`src/rtl/sd_seq_gen.sv`:
```
// Serial sequence generator: shifts handshaked parallel words out MSB-first and runs an
// overlap-aware reference matcher on its own line, aligned with a Moore detector's output.
module sd_seq_gen #(
    parameter int unsigned WIDTH = 8,
    parameter int unsigned PAT_LEN = 4,
    parameter logic [PAT_LEN-1:0] PATTERN = 4'b1011,
    parameter logic IDLE_BIT = 1'b0,
    parameter int unsigned CNT_W = 8
) (
    input  logic             clock,
    input  logic             reset,
    input  logic [WIDTH-1:0] load_data,
    input  logic             load_valid,
    output logic             load_ready,
    output logic             sequence_out,
    output logic             out_valid,
    output logic             busy,
    output logic             expected_detect,
    output logic [CNT_W-1:0] detect_count
);

    localparam int unsigned IDX_W = $clog2(WIDTH);
    localparam logic [IDX_W-1:0] LAST_IDX = IDX_W'(WIDTH - 1);

    typedef enum logic {StIdle, StShift} state_e;

    state_e             state_q, state_d;
    logic [IDX_W-1:0]   idx_q, idx_d;
    logic [WIDTH-1:0]   shreg_q, shreg_d;
    logic [PAT_LEN-2:0] hist_q, hist_d;
    logic               det_q, det_d;
    logic [CNT_W-1:0]   cnt_q, cnt_d;

    logic               accept;
    logic [PAT_LEN-1:0] window;

    always_ff @(posedge clock) begin
        if (!reset) begin
            state_q <= StIdle;
            idx_q   <= '0;
            shreg_q <= '0;
            hist_q  <= '0;
            det_q   <= 1'b0;
            cnt_q   <= '0;
        end else begin
            state_q <= state_d;
            idx_q   <= idx_d;
            shreg_q <= shreg_d;
            hist_q  <= hist_d;
            det_q   <= det_d;
            cnt_q   <= cnt_d;
        end
    end

    always_comb begin
        state_d      = state_q;
        idx_d        = idx_q;
        shreg_d      = shreg_q;
        load_ready   = (state_q == StIdle) || (idx_q == LAST_IDX);
        accept       = load_valid && load_ready;
        sequence_out = IDLE_BIT;
        out_valid    = 1'b0;

        case (state_q)
            StIdle: begin
                if (accept) begin
                    state_d = StShift;
                    shreg_d = load_data;
                    idx_d   = '0;
                end
            end
            StShift: begin
                sequence_out = shreg_q[LAST_IDX - idx_q];
                out_valid    = 1'b1;
                if (idx_q == LAST_IDX) begin
                    // Reload on the last bit keeps back-to-back words gapless.
                    idx_d = '0;
                    if (accept) begin
                        shreg_d = load_data;
                    end else begin
                        state_d = StIdle;
                    end
                end else begin
                    idx_d = idx_q + IDX_W'(1);
                end
            end
            default: state_d = StIdle;
        endcase

        // Idle bits enter the window too, since a downstream detector sees them.
        window = {hist_q, sequence_out};
        hist_d = window[PAT_LEN-2:0];
        det_d  = (window == PATTERN);
        cnt_d  = (det_q && (cnt_q != {CNT_W{1'b1}})) ? cnt_q + CNT_W'(1) : cnt_q;
    end

    assign busy            = out_valid;
    assign expected_detect = det_q;
    assign detect_count    = cnt_q;

endmodule
```
`config.mk`:
```
export PLATFORM = ihp-sg13g2
export DESIGN_NAME = sd_seq_gen
export DESIGN_NICKNAME = d
export VERILOG_FILES = /design/src/rtl/sd_seq_gen.sv
export SDC_FILE = /design/constraint.sdc
export NUM_CORES = 1
export LEC_CHECK = 0
export BUFFER_PORTS_ARGS = -buffer_cell sg13g2_buf_2
export CAP_MARGIN = 20
export CORE_UTILIZATION = 54
export DETAILED_ROUTE_END_ITERATION = 7
export PLACE_DENSITY = 0.86
export SETUP_SLACK_MARGIN = 0.15
export SYNTH_ARGS = -nofsm -noshare
export SYNTH_HDL_FRONTEND = slang
export SYNTH_SLANG_ARGS = --single-unit
```
`constraint.sdc`:
```
create_clock -name clock -period 1.15 [get_ports clock]
set_input_delay 0.0575 -clock clock [delete_from_list [all_inputs] [get_ports clock]]
set_output_delay 0.0575 -clock clock [all_outputs]
set_load 0.005 [all_outputs]
```
`ihp-sg13g2_excerpts/config.mk`:
```
# Excerpt of ihp-sg13g2/config.mk
# A value set with ?= is a default, which the design's own settings replace.
export DONT_USE_CELLS += \
sg13g2_lgcp_1 \
sg13g2_sighold \
sg13g2_slgcp_1 \
sg13g2_dfrbp_2
export IO_PLACER_V ?= Metal2
export IO_PLACER_H ?= Metal3
export MIN_ROUTING_LAYER    ?= Metal2
export MAX_ROUTING_LAYER    ?= Metal5
```
`ihp-sg13g2_excerpts/tech.lef`:
```
# Excerpt of ihp-sg13g2/lef/sg13g2_tech.lef
LAYER Metal2
  TYPE ROUTING ;
  DIRECTION VERTICAL ;
  PITCH 0.48 ;
  WIDTH 0.20 ;
END Metal2
LAYER Metal3
  TYPE ROUTING ;
  DIRECTION HORIZONTAL ;
  PITCH 0.42 ;
  WIDTH 0.20 ;
END Metal3
LAYER Metal4
  TYPE ROUTING ;
  DIRECTION VERTICAL ;
  PITCH 0.48 ;
  WIDTH 0.20 ;
END Metal4
LAYER Metal5
  TYPE ROUTING ;
  DIRECTION HORIZONTAL ;
  PITCH 0.42 ;
  WIDTH 0.20 ;
END Metal5
# Excerpt of ihp-sg13g2/lef/sg13g2_stdcell.lef
SITE CoreSite
  CLASS CORE ;
  SIZE 0.48 BY 3.78 ;
END CoreSite
```
`ihp-sg13g2_excerpts/setRC.tcl`:
```
# Excerpt of ihp-sg13g2/setRC.tcl
# kohm/um and pF/um, for estimates until the routed wires are extracted.
set_layer_rc -layer Metal2 -resistance 2.53519E-03 -capacitance 1.69121E-04
set_layer_rc -layer Metal3 -resistance 1.54329E-03 -capacitance 1.82832E-04
set_layer_rc -layer Metal4 -resistance 6.31424E-04 -capacitance 1.66454E-04
set_layer_rc -layer Metal5 -resistance 6.84051E-04 -capacitance 8.57431E-05
set_wire_rc -signal -resistance 2.07259E-03 -capacitance 1.73072E-04
set_wire_rc -clock -resistance 2.48603E-03 -capacitance 1.44812E-04
```
`ihp-sg13g2_excerpts/cells.lib`:
```
/* An excerpt, not the whole library; the values are those that the flow read. It holds, for a
   selection of cell families, the type with the most instances after synthesis of run 1. Some cells
   of the worst setup path after layout of run 1 are included. Delay tables are given for some arcs
   of that path. The other tables are samples, cut to their first index points. Other cells,
   attributes and tables are omitted. */
/* ihp-sg13g2/lib/sg13g2_stdcell_typ_1p20V_25C.lib */
library (sg13g2_stdcell_typ_1p20V_25C) {
  delay_model : table_lookup;
  capacitive_load_unit (1,pf);
  leakage_power_unit : "1pW";
  time_unit : "1ns";
  voltage_unit : "1V";
  nom_temperature : 25;
  nom_voltage : 1.2;
  operating_conditions (sg13g2_stdcell_typ_1p20V_25C) {
    process : 1;
    temperature : 25;
    voltage : 1.2;
  }
  power_lut_template (POWER_7x7ds1) {
    variable_1 : input_transition_time;
    variable_2 : total_output_net_capacitance;
  }
  lu_table_template (TIMING_DELAY_7x7ds1) {
    variable_1 : input_net_transition;
    variable_2 : total_output_net_capacitance;
  }
  power_lut_template (passive_POWER_7x1ds1) {
    variable_1 : input_transition_time;
  }
  cell (sg13g2_a21oi_1) {
    area : 9.072;
    cell_leakage_power : 114.477;
    pin (Y) {
      direction : "output";
      function : "!((A1*A2)+B1)";
      timing () {
        related_pin : "A1";
        timing_sense : negative_unate;
        timing_type : combinational;
        cell_rise (TIMING_DELAY_7x7ds1) {
          index_1 ("0.0186, 0.0966, 0.174, 0.3294, 0.6408, 1.263, 2.5074");
          index_2 ("0.001, 0.0234, 0.039, 0.0648, 0.108, 0.18, 0.3");
          values ( \
            "0.0469102, 0.178703, 0.268736, 0.417645, 0.666346, 1.08112, 1.77306", \
            "0.0726478, 0.211162, 0.301619, 0.450773, 0.700058, 1.11469, 1.80719", \
            "0.0867366, 0.238452, 0.33006, 0.479457, 0.728737, 1.14493, 1.8359", \
            "0.104241, 0.286579, 0.384197, 0.536899, 0.787412, 1.20277, 1.8944", \
            "0.123357, 0.362764, 0.476565, 0.644055, 0.90416, 1.32262, 2.015", \
            "0.142695, 0.469674, 0.613915, 0.814119, 1.10644, 1.5496, 2.25152", \
            "0.167298, 0.610371, 0.806202, 1.06678, 1.42268, 1.93598, 2.69387" \
          );
        }
      }
      internal_power () {
        related_pin : "B1";
        rise_power (POWER_7x7ds1) {
          index_1 ("0.0186, 0.0966, 0.174");
          index_2 ("0.001, 0.0234");
          values ( \
            "0.00220478, 0.00264468", \
            "0.00214634, 0.00240001", \
            "0.00229774, 0.00232475" \
          );
        }
      }
    }
    pin (A1) {
      direction : "input";
      capacitance : 0.00301392;
    }
    pin (A2) {
      direction : "input";
      capacitance : 0.00304949;
    }
    pin (B1) {
      direction : "input";
      capacitance : 0.00287829;
    }
  }
  cell (sg13g2_buf_2) {
    area : 9.072;
    pin (X) {
      direction : "output";
      function : "A";
      timing () {
        related_pin : "A";
        timing_sense : positive_unate;
        timing_type : combinational;
        cell_rise (TIMING_DELAY_7x7ds1) {
          index_1 ("0.0186, 0.0966, 0.174, 0.3294, 0.6408, 1.263, 2.5074");
          index_2 ("0.001, 0.0468, 0.078, 0.1296, 0.216, 0.36, 0.6");
          values ( \
            "0.0560683, 0.126202, 0.169967, 0.241918, 0.362315, 0.562233, 0.895548", \
            "0.0935084, 0.164723, 0.20844, 0.280341, 0.400506, 0.601202, 0.934418", \
            "0.117733, 0.190429, 0.234213, 0.306203, 0.42641, 0.626761, 0.960431", \
            "0.152792, 0.229717, 0.272788, 0.344359, 0.46425, 0.664215, 0.997503", \
            "0.200937, 0.287749, 0.330368, 0.401223, 0.520785, 0.719891, 1.05289", \
            "0.26609, 0.368462, 0.411913, 0.48229, 0.601108, 0.800279, 1.13212", \
            "0.354724, 0.48041, 0.528316, 0.600564, 0.719995, 0.917843, 1.24889" \
          );
        }
      }
    }
    pin (A) {
      direction : "input";
      capacitance : 0.00261926;
    }
  }
  cell (sg13g2_dfrbpq_1) {
    area : 48.9888;
    cell_leakage_power : 510.516;
    pin (Q) {
      direction : "output";
      function : "IQ";
    }
    pin (CLK) {
      direction : "input";
      capacitance : 0.00276968;
      internal_power () {
        rise_power (passive_POWER_7x1ds1) {
          index_1 ("0.0186, 0.0966, 0.174");
          values ( \
            "0.0110468, 0.0106605, 0.0106869" \
          );
        }
      }
    }
    pin (D) {
      direction : "input";
      capacitance : 0.00141962;
    }
    pin (RESET_B) {
      direction : "input";
      capacitance : 0.00508666;
    }
    ff (IQ,IQN) {
      clear : "RESET_B'";
      clocked_on : "CLK";
      next_state : "D";
    }
  }
  cell (sg13g2_dfrbpq_2) {
    area : 50.8032;
    pin (Q) {
      direction : "output";
      function : "IQ";
      timing () {
        related_pin : "CLK";
        timing_sense : non_unate;
        timing_type : rising_edge;
        cell_rise (TIMING_DELAY_7x7ds1) {
          index_1 ("0.0186, 0.0966, 0.174, 0.3294, 0.6408, 1.263, 2.5074");
          index_2 ("0.001, 0.0468, 0.078, 0.1296, 0.216, 0.36, 0.6");
          values ( \
            "0.167479, 0.239245, 0.282804, 0.354412, 0.474129, 0.673521, 1.006", \
            "0.205028, 0.276785, 0.320311, 0.392013, 0.511729, 0.711206, 1.04357", \
            "0.230715, 0.302456, 0.345941, 0.417511, 0.537241, 0.736556, 1.0695", \
            "0.269105, 0.340814, 0.384362, 0.455974, 0.575667, 0.774967, 1.10725", \
            "0.3243, 0.396061, 0.439583, 0.511148, 0.630938, 0.830225, 1.16242", \
            "0.400433, 0.47233, 0.515871, 0.587529, 0.707205, 0.906748, 1.23883", \
            "0.502744, 0.575123, 0.618683, 0.690349, 0.810033, 1.00941, 1.34157" \
          );
        }
      }
    }
    pin (CLK) {
      direction : "input";
      capacitance : 0.00277906;
    }
    pin (D) {
      direction : "input";
      capacitance : 0.00142328;
    }
    pin (RESET_B) {
      direction : "input";
      capacitance : 0.00513072;
    }
    ff (IQ,IQN) {
      clear : "RESET_B'";
      clocked_on : "CLK";
      next_state : "D";
    }
  }
  cell (sg13g2_inv_1) {
    area : 5.4432;
    cell_leakage_power : 63.0032;
    pin (Y) {
      direction : "output";
      function : "!(A)";
    }
    pin (A) {
      direction : "input";
      capacitance : 0.00286745;
    }
  }
  cell (sg13g2_nand2_1) {
    area : 7.2576;
    cell_leakage_power : 81.2456;
    pin (Y) {
      direction : "output";
      function : "!(A*B)";
    }
    pin (A) {
      direction : "input";
      capacitance : 0.00288593;
    }
    pin (B) {
      direction : "input";
      capacitance : 0.00297812;
    }
  }
  cell (sg13g2_nor2_1) {
    area : 7.2576;
    cell_leakage_power : 82.9235;
    pin (Y) {
      direction : "output";
      function : "!(A+B)";
    }
    pin (A) {
      direction : "input";
      capacitance : 0.00304068;
    }
    pin (B) {
      direction : "input";
      capacitance : 0.00291906;
    }
  }
}
```
=== After elaboration in Yosys (flattened, before gate mapping) ===
Index checks and enable logic that the tools add are counted.

* Bits of input ports: 11
* Bits in registers: 24
* Output and inout bits: 13

* Reductions and logical operators: 3
* Bitwise operators: 1
* $lt $le $gt $ge: 1
* Add/subtract/negate cells: 3
* Eq/ne operators: 5
* Mux-type cells: 13

{| class="wikitable"
|+ Operators by type and width
! kind !! count
|-
| 8-bit 2-to-1 mux || 2
|-
| 8-bit case mux with 2 select lines || 1
|-
| 8-bit by 1-bit adder with 8-bit output (second input constant) || 1
|-
| 8-bit != test (second input constant) || 1
|-
| 3-bit 2-to-1 mux || 2
|-
| 3-bit case mux with 2 select lines || 1
|-
| 1-bit 2-to-1 mux || 5
|-
| 4-bit == test (second input constant) || 1
|-
| 3-bit by 4-bit less-than comparator with 1-bit output (second input constant) || 1
|-
| 3-bit by 1-bit adder with 3-bit output (second input constant) || 1
|-
| 1-bit binary-select mux with 3-bit select || 1
|-
| 3-bit == test (second input constant) || 1
|-
| 3-bit subtractor (first input constant) || 1
|-
| 1-bit logical AND || 2
|-
| 2-bit by 1-bit != test with 1-bit output (second input constant) || 1
|-
| 2-bit != test (second input constant) || 1
|-
| 1-bit case mux with 2 select lines || 1
|-
| 1-bit logical OR || 1
|-
| 1-bit NOT || 1
|}

=== Logic depth before layout (Yosys ltp) ===
Gate-level depths: netlist of run 1.

* Depth in word-level cells: 6
* Depth in mapped cells: 6

=== Worst setup path after synthesis of run 1 ===
Ideal clock, no wire load.

* Kind: flip-flop to flip-flop
* Start: register idx_q[0]
* End: register det_q, in the netlist expected_detect
* Path slack: 0.216 ns
* Cell stages (with the launch flop): 6
* Data arrival time: 0.814 ns
* Required time: 1.030 ns
* Cell sequence: dfrbpq_1 -> buf_8 -> mux4_1 -> nor2b_1 -> nor4_2 -> and4_1

* Cells in the longest elaborated chain, start to end: 5

{| class="wikitable"
|+ RTL lines
! element !! line !! source
|-
| start, declared || 28 || <nowiki>logic [IDX_W-1:0] idx_q, idx_d;</nowiki>
|-
| start signal, assigned || 47 || <nowiki>idx_q <= idx_d;</nowiki>
|-
| 3-bit subtractor || 73 || <nowiki>sequence_out = shreg_q[LAST_IDX - idx_q];</nowiki>
|-
| 1-bit binary-select mux with 3-bit select || 73 ||
|-
| 1-bit 2-to-1 mux (not written as such) || 73 ||
|-
| 1-bit 2-to-1 mux || 64 || <nowiki>case (state_q)</nowiki>
|-
| net sequence_out || 15 || <nowiki>output logic sequence_out,</nowiki>
|-
| 4-bit == test || 93 || <nowiki>det_d = (window == PATTERN);</nowiki>
|-
| end signal, assigned || 50 || <nowiki>det_q <= det_d;</nowiki>
|-
| end, declared || 31 || <nowiki>logic det_q, det_d;</nowiki>
|}

The timed path passes the listed nets, and every way through them passes these cells. The select of a mux whose other input is x is not followed.
A chain may end at the register's enable or synchronous reset.

=== Final worst setup path of run 1 ===
* Start: register idx_q[0]
* End: register shreg_q[5]

* Cells in the longest elaborated chain, start to end: 6
* Elaborated cells between the ends (all ways): 7

{| class="wikitable"
|+ RTL lines
! element !! line !! source
|-
| 3-bit == test (*) || 59, 75 ||
|-
| 1-bit logical OR || 59 || <nowiki>load_ready = (state_q == StIdle) || (idx_q == LAST_IDX);</nowiki>
|-
| 1-bit logical AND || 60 || <nowiki>accept = load_valid && load_ready;</nowiki>
|-
| 8-bit 2-to-1 mux (2 in series) || n/a ||
|-
| 8-bit case mux with 2 select lines || n/a ||
|-
| end signal, assigned || 48 || <nowiki>shreg_q <= shreg_d;</nowiki>
|-
| end, declared || 29 || <nowiki>logic [WIDTH-1:0] shreg_q, shreg_d;</nowiki>
|}

Mark *: on every way between the ends. The rest lies on a longest branch, timed or not. The select of a mux whose other input is x is not followed.

=== The excerpt's cells in the synthesized netlist of run 1 ===
{| class="wikitable"
|+ Instances and area
! cell type !! count !! total area (µm²)
|-
| dfrbpq_1 || 24 || 1175.7
|-
| a21oi_1 || 17 || 154.2
|-
| nand2_1 || 14 || 101.6
|-
| nor2_1 || 7 || 50.8
|-
| inv_1 || 7 || 38.1
|-
| buf_2 || 1 || 9.1
|-
| types not in the excerpt (17) || 49 || 553.4
|-
| all cells || 119 || 2082.9
|}

=== Cell delays on the worst setup path of the routed design of run 1 ===
Extracted parasitics: loads include the wires, and delays are computed at the effective capacitance, not at the whole load.

* Kind: flip-flop to flip-flop
* Clock arrival at the launching flip-flop: 0.1876 ns

{| class="wikitable"
|+ Arcs
! cell type !! timing arc !! edges !! input wire delay (ns) !! input transition (ns) !! load (pF) !! cell delay (ns)
|-
| dfrbpq_2 || CLK -> Q || rise -> rise || 0.0000 || 0.0569 || 0.0228 || 0.2197
|-
| buf_2 || A -> X || rise -> rise || 0.0004 || 0.0581 || 0.0213 || 0.1063
|-
| nand3_1 || A -> Y || rise -> fall || 0.0002 || 0.0541 || 0.0122 || 0.1260
|-
| a21oi_2 || A2 -> Y || fall -> rise || 0.0001 || 0.1281 || 0.0296 || 0.1753
|-
| buf_2 || A -> X || rise -> rise || 0.0005 || 0.1489 || 0.0166 || 0.1345
|-
| nand2_1 || B -> Y || rise -> fall || 0.0001 || 0.0482 || 0.0072 || 0.0713
|-
| a21oi_1 || A1 -> Y || fall -> rise || 0.0001 || 0.0531 || 0.0037 || 0.0747
|}

* Data arrival time: 1.0968 ns
* Required time: 1.2224 ns
* Path slack: 0.1256 ns

==> results of run 1 <==
## flip-flops by register name, summed over array words and instances, names as in the netlist
name / flops
detect_count: 8
state_q: 1
idx_q: 3
hist_q: 3
shreg_q: 8
expected_detect: 1
## cells in the final DEF, fill, tap and decap left out
| master | count |
|---|---|
| inv_1 | 7 |
| nor2b_1 | 4 |
| mux2_1 | 3 |
| and2_1 | 3 |
| nand2b_1 | 11 |
| dlygate4sd3_1 | 1 |
| nor2_1 | 7 |
| dfrbpq_2 | 1 |
| a21o_1 | 1 |
| nor4_2 | 1 |
| nor3_2 | 1 |
| and4_1 | 3 |
| a21oi_2 | 1 |
| nand2_1 | 14 |
| buf_1 | 8 |
| nand4_1 | 2 |
| nand3_1 | 5 |
| nor3_1 | 3 |
| mux4_1 | 1 |
| tiehi | 24 |
| a22oi_1 | 1 |
| dfrbpq_1 | 23 |
| buf_2 | 33 |
| o21ai_1 | 5 |
| a21oi_1 | 17 |
## routing by layer
metal | vias up | global-route usage | part of all wire | routed length [microns]
Metal1 | 521 | - | - | -
Metal2 | 411 | 0.177 | 0.59 | 2170
Metal3 | 28 | 0.0816 | 0.37 | 1390
Metal4 | 0 | 0 | 0.041 | 152
Metal5 | - | 0 | 0 | 0
## power groups by stage
stage,combinational [mW],sequential (mW),clock (mW)
after CTS,0.0940,1.16,0.262
after global placement,0.0855,1.18,0
after detailed placement,0.0893,1.18,0
after global routing,0.114,1.16,0.292
final,0.102,1.16,0.249
after floorplan,0.0629,1.17,0
## area by class of cell
class | count | area [sq um] | share of cell area
flip-flops and latches | 24 | 1180 | 0.455
multi-input cells | 83 | 822 | 0.318
repair buffers | 37 | 328 | 0.127
tie cells | 24 | 174 | 0.0674
clock buffers | 5 | 45.4 | 0.0175
inverters | 7 | 38.1 | 0.0147
## cell families (layout without fill, tap and decap cells)
logic type | Yosys count | in the layout | synth area share
and+or+nand+nor | 54 | 54 | 0.233
AOI/OAI and AO/OA | 25 | 25 | 0.114
muxes | 4 | 4 | 0.0444
buffers and inverters | 11 | 49 | 0.0409
other | 1 | 24 | 0.00348
DFF | 24 | 24 | 0.564
## worst max path at each step
stage | to | depth (start not counted)
after floorplan | expected_detect | 5
after global placement | expected_detect | 4
after detailed placement | expected_detect | 4
after CTS | sequence_out | 4
after global routing | shreg_q[6] | 7
final | shreg_q[5] | 6
## worst min-delay path: cells and delay by family
kind	cells	cell delay, ns
buffers and inverters	1	0.06
AND/OR/NAND/NOR	1	0.03
AO/OA/AOI/OAI	1	0.05
## repair_timing
item                       in CTS  in global routing
setup buffers                   3                  3
hold buffers                    0                  1
hold endpoints to repair        0                  1
setup endpoints to repair       5                 11
pin swaps                       2                  2
resized for setup               1                  5
cloned                          0                  0
==> run metrics, run 1 <==
All-Layer GR Usage=0.0613; number of fill cells=186; Slew Limit Fails=0; Tmin final=1.02 ns; hold_ws=0.0230 ns; Least-Margin Pin Slew=0.169 ns; combinational share of power=0.068; Critical Path AT=1.10 ns; Cells after Synth=119; final hold vios=0; Peak VDD IR=6.60 mV; largest net degree at the start of global routing=9; fraction of layout cells with a size suffix above 1=0.206; RSZ-0062 raised after global routing=yes; CTS root buf=buf_2; clock sink count=24; Critical Path Source=idx_q[0]; Synth top area share=0.564; initial antenna violation count=0; Final Cycle Share=0.891; gr ovfl total=0; drc violations=0; dpl ws=0.147 ns; crit-path most repeated cell=buf_2; DR vias/cell=5.33; core area=0.00372 sq mm; total power per unit cell area=584 mW/mm^2; vias in the first global route=977; DRT Wirelength=3710 microns; Boundary Pins=24; synth warn=1; Syn Std Cell Area=0.00208 sq mm; Design Area, Final=0.00259 sq mm; Worst Hold End=shreg_q[6]; initial detailed-routing violation count=120; Unique masters post-synth=23; WP data required=1.22 ns; row count=16; die width=97.1 microns; Detail Placement HPWL=2790 microns; Leak=81.7 nW; CTS tree=done; HP Class=input pin to flop; GP Congestion=0.479; Seq pwr share=0.767; first-pass GRT wire length=6150 microns; wire per inst=20.6 microns; Worst slew margin=0.933; Total Neg Setup Slack=0 ns; top_reg_cell synth=dfrbpq_1; htree depth=2; Final WS setup=0.126 ns; Die ar.=0.00943 sq mm; R2R cell count=6; hold depth=3; critical path's largest stage delay=0.22 ns; cell taking the most area after synthesis=dfrbpq_1; Die Ht=97.1 microns; Critical Path Start Type=flop; vias post-DR=960; Hold Startpoint=load_data[6]; Setup Crit Path Kind=flop to flop; delay-heaviest family, CP=compound AO/OA/AOI/OAI gates; Sw Ratio=0.149; Initial Utilization=0.561; max cap viols=0; CTS Buf Count=5; Final Power=1.51 mW; Final Core Density=0.696; Clock Skews=0.0101 ns; Crit Reg-Reg Startpoint=idx_q[0]; crit path buf inv count=2; Commonest cells post-synth=24 x dfrbpq_1, 17 x a21oi_1, 14 x nand2_1, 11 x nand2b_1; first-pass iteration count of the detailed router=4; mean area per synthesized cell=17.5 sq um; IO buf count=23; Setup violations, final=0; critical-path cell list=buf_2 -> nand3_1 -> a21oi_2 -> buf_2 -> nand2_1 -> a21oi_1; Worst setup EP type=flop; FF-to-FF End=shreg_q[5]; Clock transition at path regs=0.07 ns; Antenna Violating Nets Remaining=0; max-fanout violation count=0; worst skew pair latency=0.20 ns; Synth area leaders=dfrbpq_1 56%, a21oi_1 7.4%, nand2_1 4.9%; Post-Place Cell Area=0.00246 sq mm; most frequent cell after synthesis=dfrbpq_1; Worst Path Max Fanout=7; Clock power frac=0.165; f_max=976 MHz; well tap count=0; status=completed; P_sw=225 uW; Area Overhead vs Synth=24.1%; final net count=193; placed insts=168; buffer depth of the longest clock path=2; CP max-delay cell=dfrbpq_2; Int Power=1.28 mW; Reg2Reg Setup Slack=0.13 ns; Post-Layout Cell Count=180; Antenna Cells=0; post-synthesis sequential area ratio=0.564; Seq cells post-synth=24
No activity file was read; power rests on OpenSTA's default activity.
==> inputs of run 2 (changes only) <==
--- a/config.mk
+++ b/config.mk
@@ -7,9 +7,12 @@
 export LEC_CHECK = 0
 export BUFFER_PORTS_ARGS = -buffer_cell sg13g2_buf_2
 export CAP_MARGIN = 20
-export CORE_UTILIZATION = 54
+export CELL_PAD_IN_SITES_DETAIL_PLACEMENT = 0
+export CELL_PAD_IN_SITES_GLOBAL_PLACEMENT = 1
+export CORE_UTILIZATION = 43
+export CTS_CLUSTER_DIAMETER = 120
 export DETAILED_ROUTE_END_ITERATION = 7
-export PLACE_DENSITY = 0.86
+export PLACE_DENSITY = 0.85
 export SETUP_SLACK_MARGIN = 0.15
 export SYNTH_ARGS = -nofsm -noshare
 export SYNTH_HDL_FRONTEND = slang
==> run 2 against run 1 <==
  * Routed wire length is 5.6% lower
  * First-iteration DRC count is 72% lower
  * Combinational power hardly changed
  * Critical path depth is 2 lower
  * Clock power is 4% higher
  * Critical endpoint is now sequence_out
  * Largest power group unchanged
  * Highest routed layer unchanged
==> run metrics, run 2 (synthesized netlist as in run 1, its figures left out) <==
final hold vios=0; htree depth=2; Clock transition at path regs=0.08 ns; total power per unit cell area=583 mW/mm^2; vias post-DR=922; Critical Path Source=idx_q[0]; Tmin final=0.990 ns; crit path buf inv count=1; core area=0.00470 sq mm; delay-heaviest family, CP=flip-flops; HP Class=input pin to flop; final net count=192; WP data required=1.09 ns; CP max-delay cell=dfrbpq_2; Crit Reg-Reg Startpoint=idx_q[0]; Worst setup EP type=output pin; drc violations=0; largest net degree at the start of global routing=9; Post-Layout Cell Count=179; Setup Crit Path Kind=flop to output pin; critical path's largest stage delay=0.22 ns; first-pass iteration count of the detailed router=3; IO buf count=23; gr ovfl total=0; Least-Margin Pin Slew=0.157 ns; clock sink count=24; Critical Path AT=0.93 ns; Die Ht=105 microns; first-pass GRT wire length=5840 microns; die width=105 microns; Die ar.=0.0109 sq mm; initial detailed-routing violation count=34; vias in the first global route=983; Total Neg Setup Slack=0 ns; Initial Utilization=0.443; Area Overhead vs Synth=24.7%; critical-path cell list=mux4_1 -> nor2b_2 -> nor4_2 -> buf_2; wire per inst=19.6 microns; status=completed; Final Cycle Share=0.861; max cap viols=0; DR vias/cell=5.15; max-fanout violation count=0; Worst Path Max Fanout=4; Boundary Pins=24; Peak VDD IR=10.8 mV; Slew Limit Fails=0; CTS tree=done; CTS root buf=buf_2; Antenna Cells=0; Metal4 wire length=28 microns; GP Congestion=0.486; Detail Placement HPWL=2680 microns; Setup violations, final=0; Clock Skews=0.0124 ns; Critical Path Start Type=flop; DRT Wirelength=3500 microns; most frequent cells in the layout=30 x buf_2, 24 x tiehi, 21 x dfrbpq_1; Metal3 routed WL=1490 microns; well tap count=0; placed insts=168; CTS Buf Count=5; initial antenna violation count=0; fraction of layout cells with a size suffix above 1=0.207; wire length on Metal2=1980 microns; Leak=139 nW; Worst slew margin=0.937; buffer depth of the longest clock path=2; All-Layer GR Usage=0.0503; RSZ-0062 raised after global routing=yes; Antenna Violating Nets Remaining=0; most common cell after layout, fill and taps aside=buf_2; worst skew pair latency=0.21 ns; f_max=1010 MHz; Hold Startpoint=load_data[1]; row count=18
run 2: worst paths after layout:
check                         end  slack [ns]  depth (start not counted)
setup reg to reg  expected_detect        0.18                          5
setup / recovery     sequence_out        0.16                          4
hold / removal         shreg_q[1]        0.03                          3
hold reg to reg         hist_q[1]        0.27                          1
run 2: layer usage:
layer   GRT usage  part of all wire
Metal5          0                 0
Metal4          0            0.0080
Metal3     0.0782              0.43
Metal2      0.130              0.57
run 2: area by class of cell:
cell class,count,area (sq um)
Fill cell,285,2100
Sequential cell,24,1180
Multi-Input combinational cell,83,826
Timing Repair Buffer,36,334
Tie cell,24,174
Clock buffer,5,45.4
Inverter,7,38.1
run 2: repair_timing:
item,CTS,global route
gates resized for setup,2,5
pin swaps,1,2
endpoints found under the hold margin,0,3
endpoints found under the setup margin,5,11
hold buffers,0,3
setup buffers,2,1
run 2: metrics by stage:
step / util / hold WS, ns / cell area, sq um / setup slack [ns] / total power, mW
floorplan: - / 0.139 / 2250 / 0.216 / 1.24
global placement: 0.524 / 0.230 / 2460 / 0.162 / 1.27
detailed placement: 0.524 / 0.234 / 2460 / 0.148 / 1.27
CTS: 0.537 / 0.00353 / 2530 / 0.142 / 1.52
global route: 0.552 / 0.000632 / 2600 / 0.0806 / 1.58
finish: 0.552 / 0.0258 / 2600 / 0.160 / 1.52
run 2: worst min-delay path, stage by stage:
cell,delay [ns]
buf_2,0.06
nand2_1,0.03
a21oi_1,0.05
run 2: where the power goes:
group	internal, mW	switching [mW]
clock	0.0872	0.171
combinational	0.0513	0.0482
sequential	1.15	0.0115
total	1.28	0.231
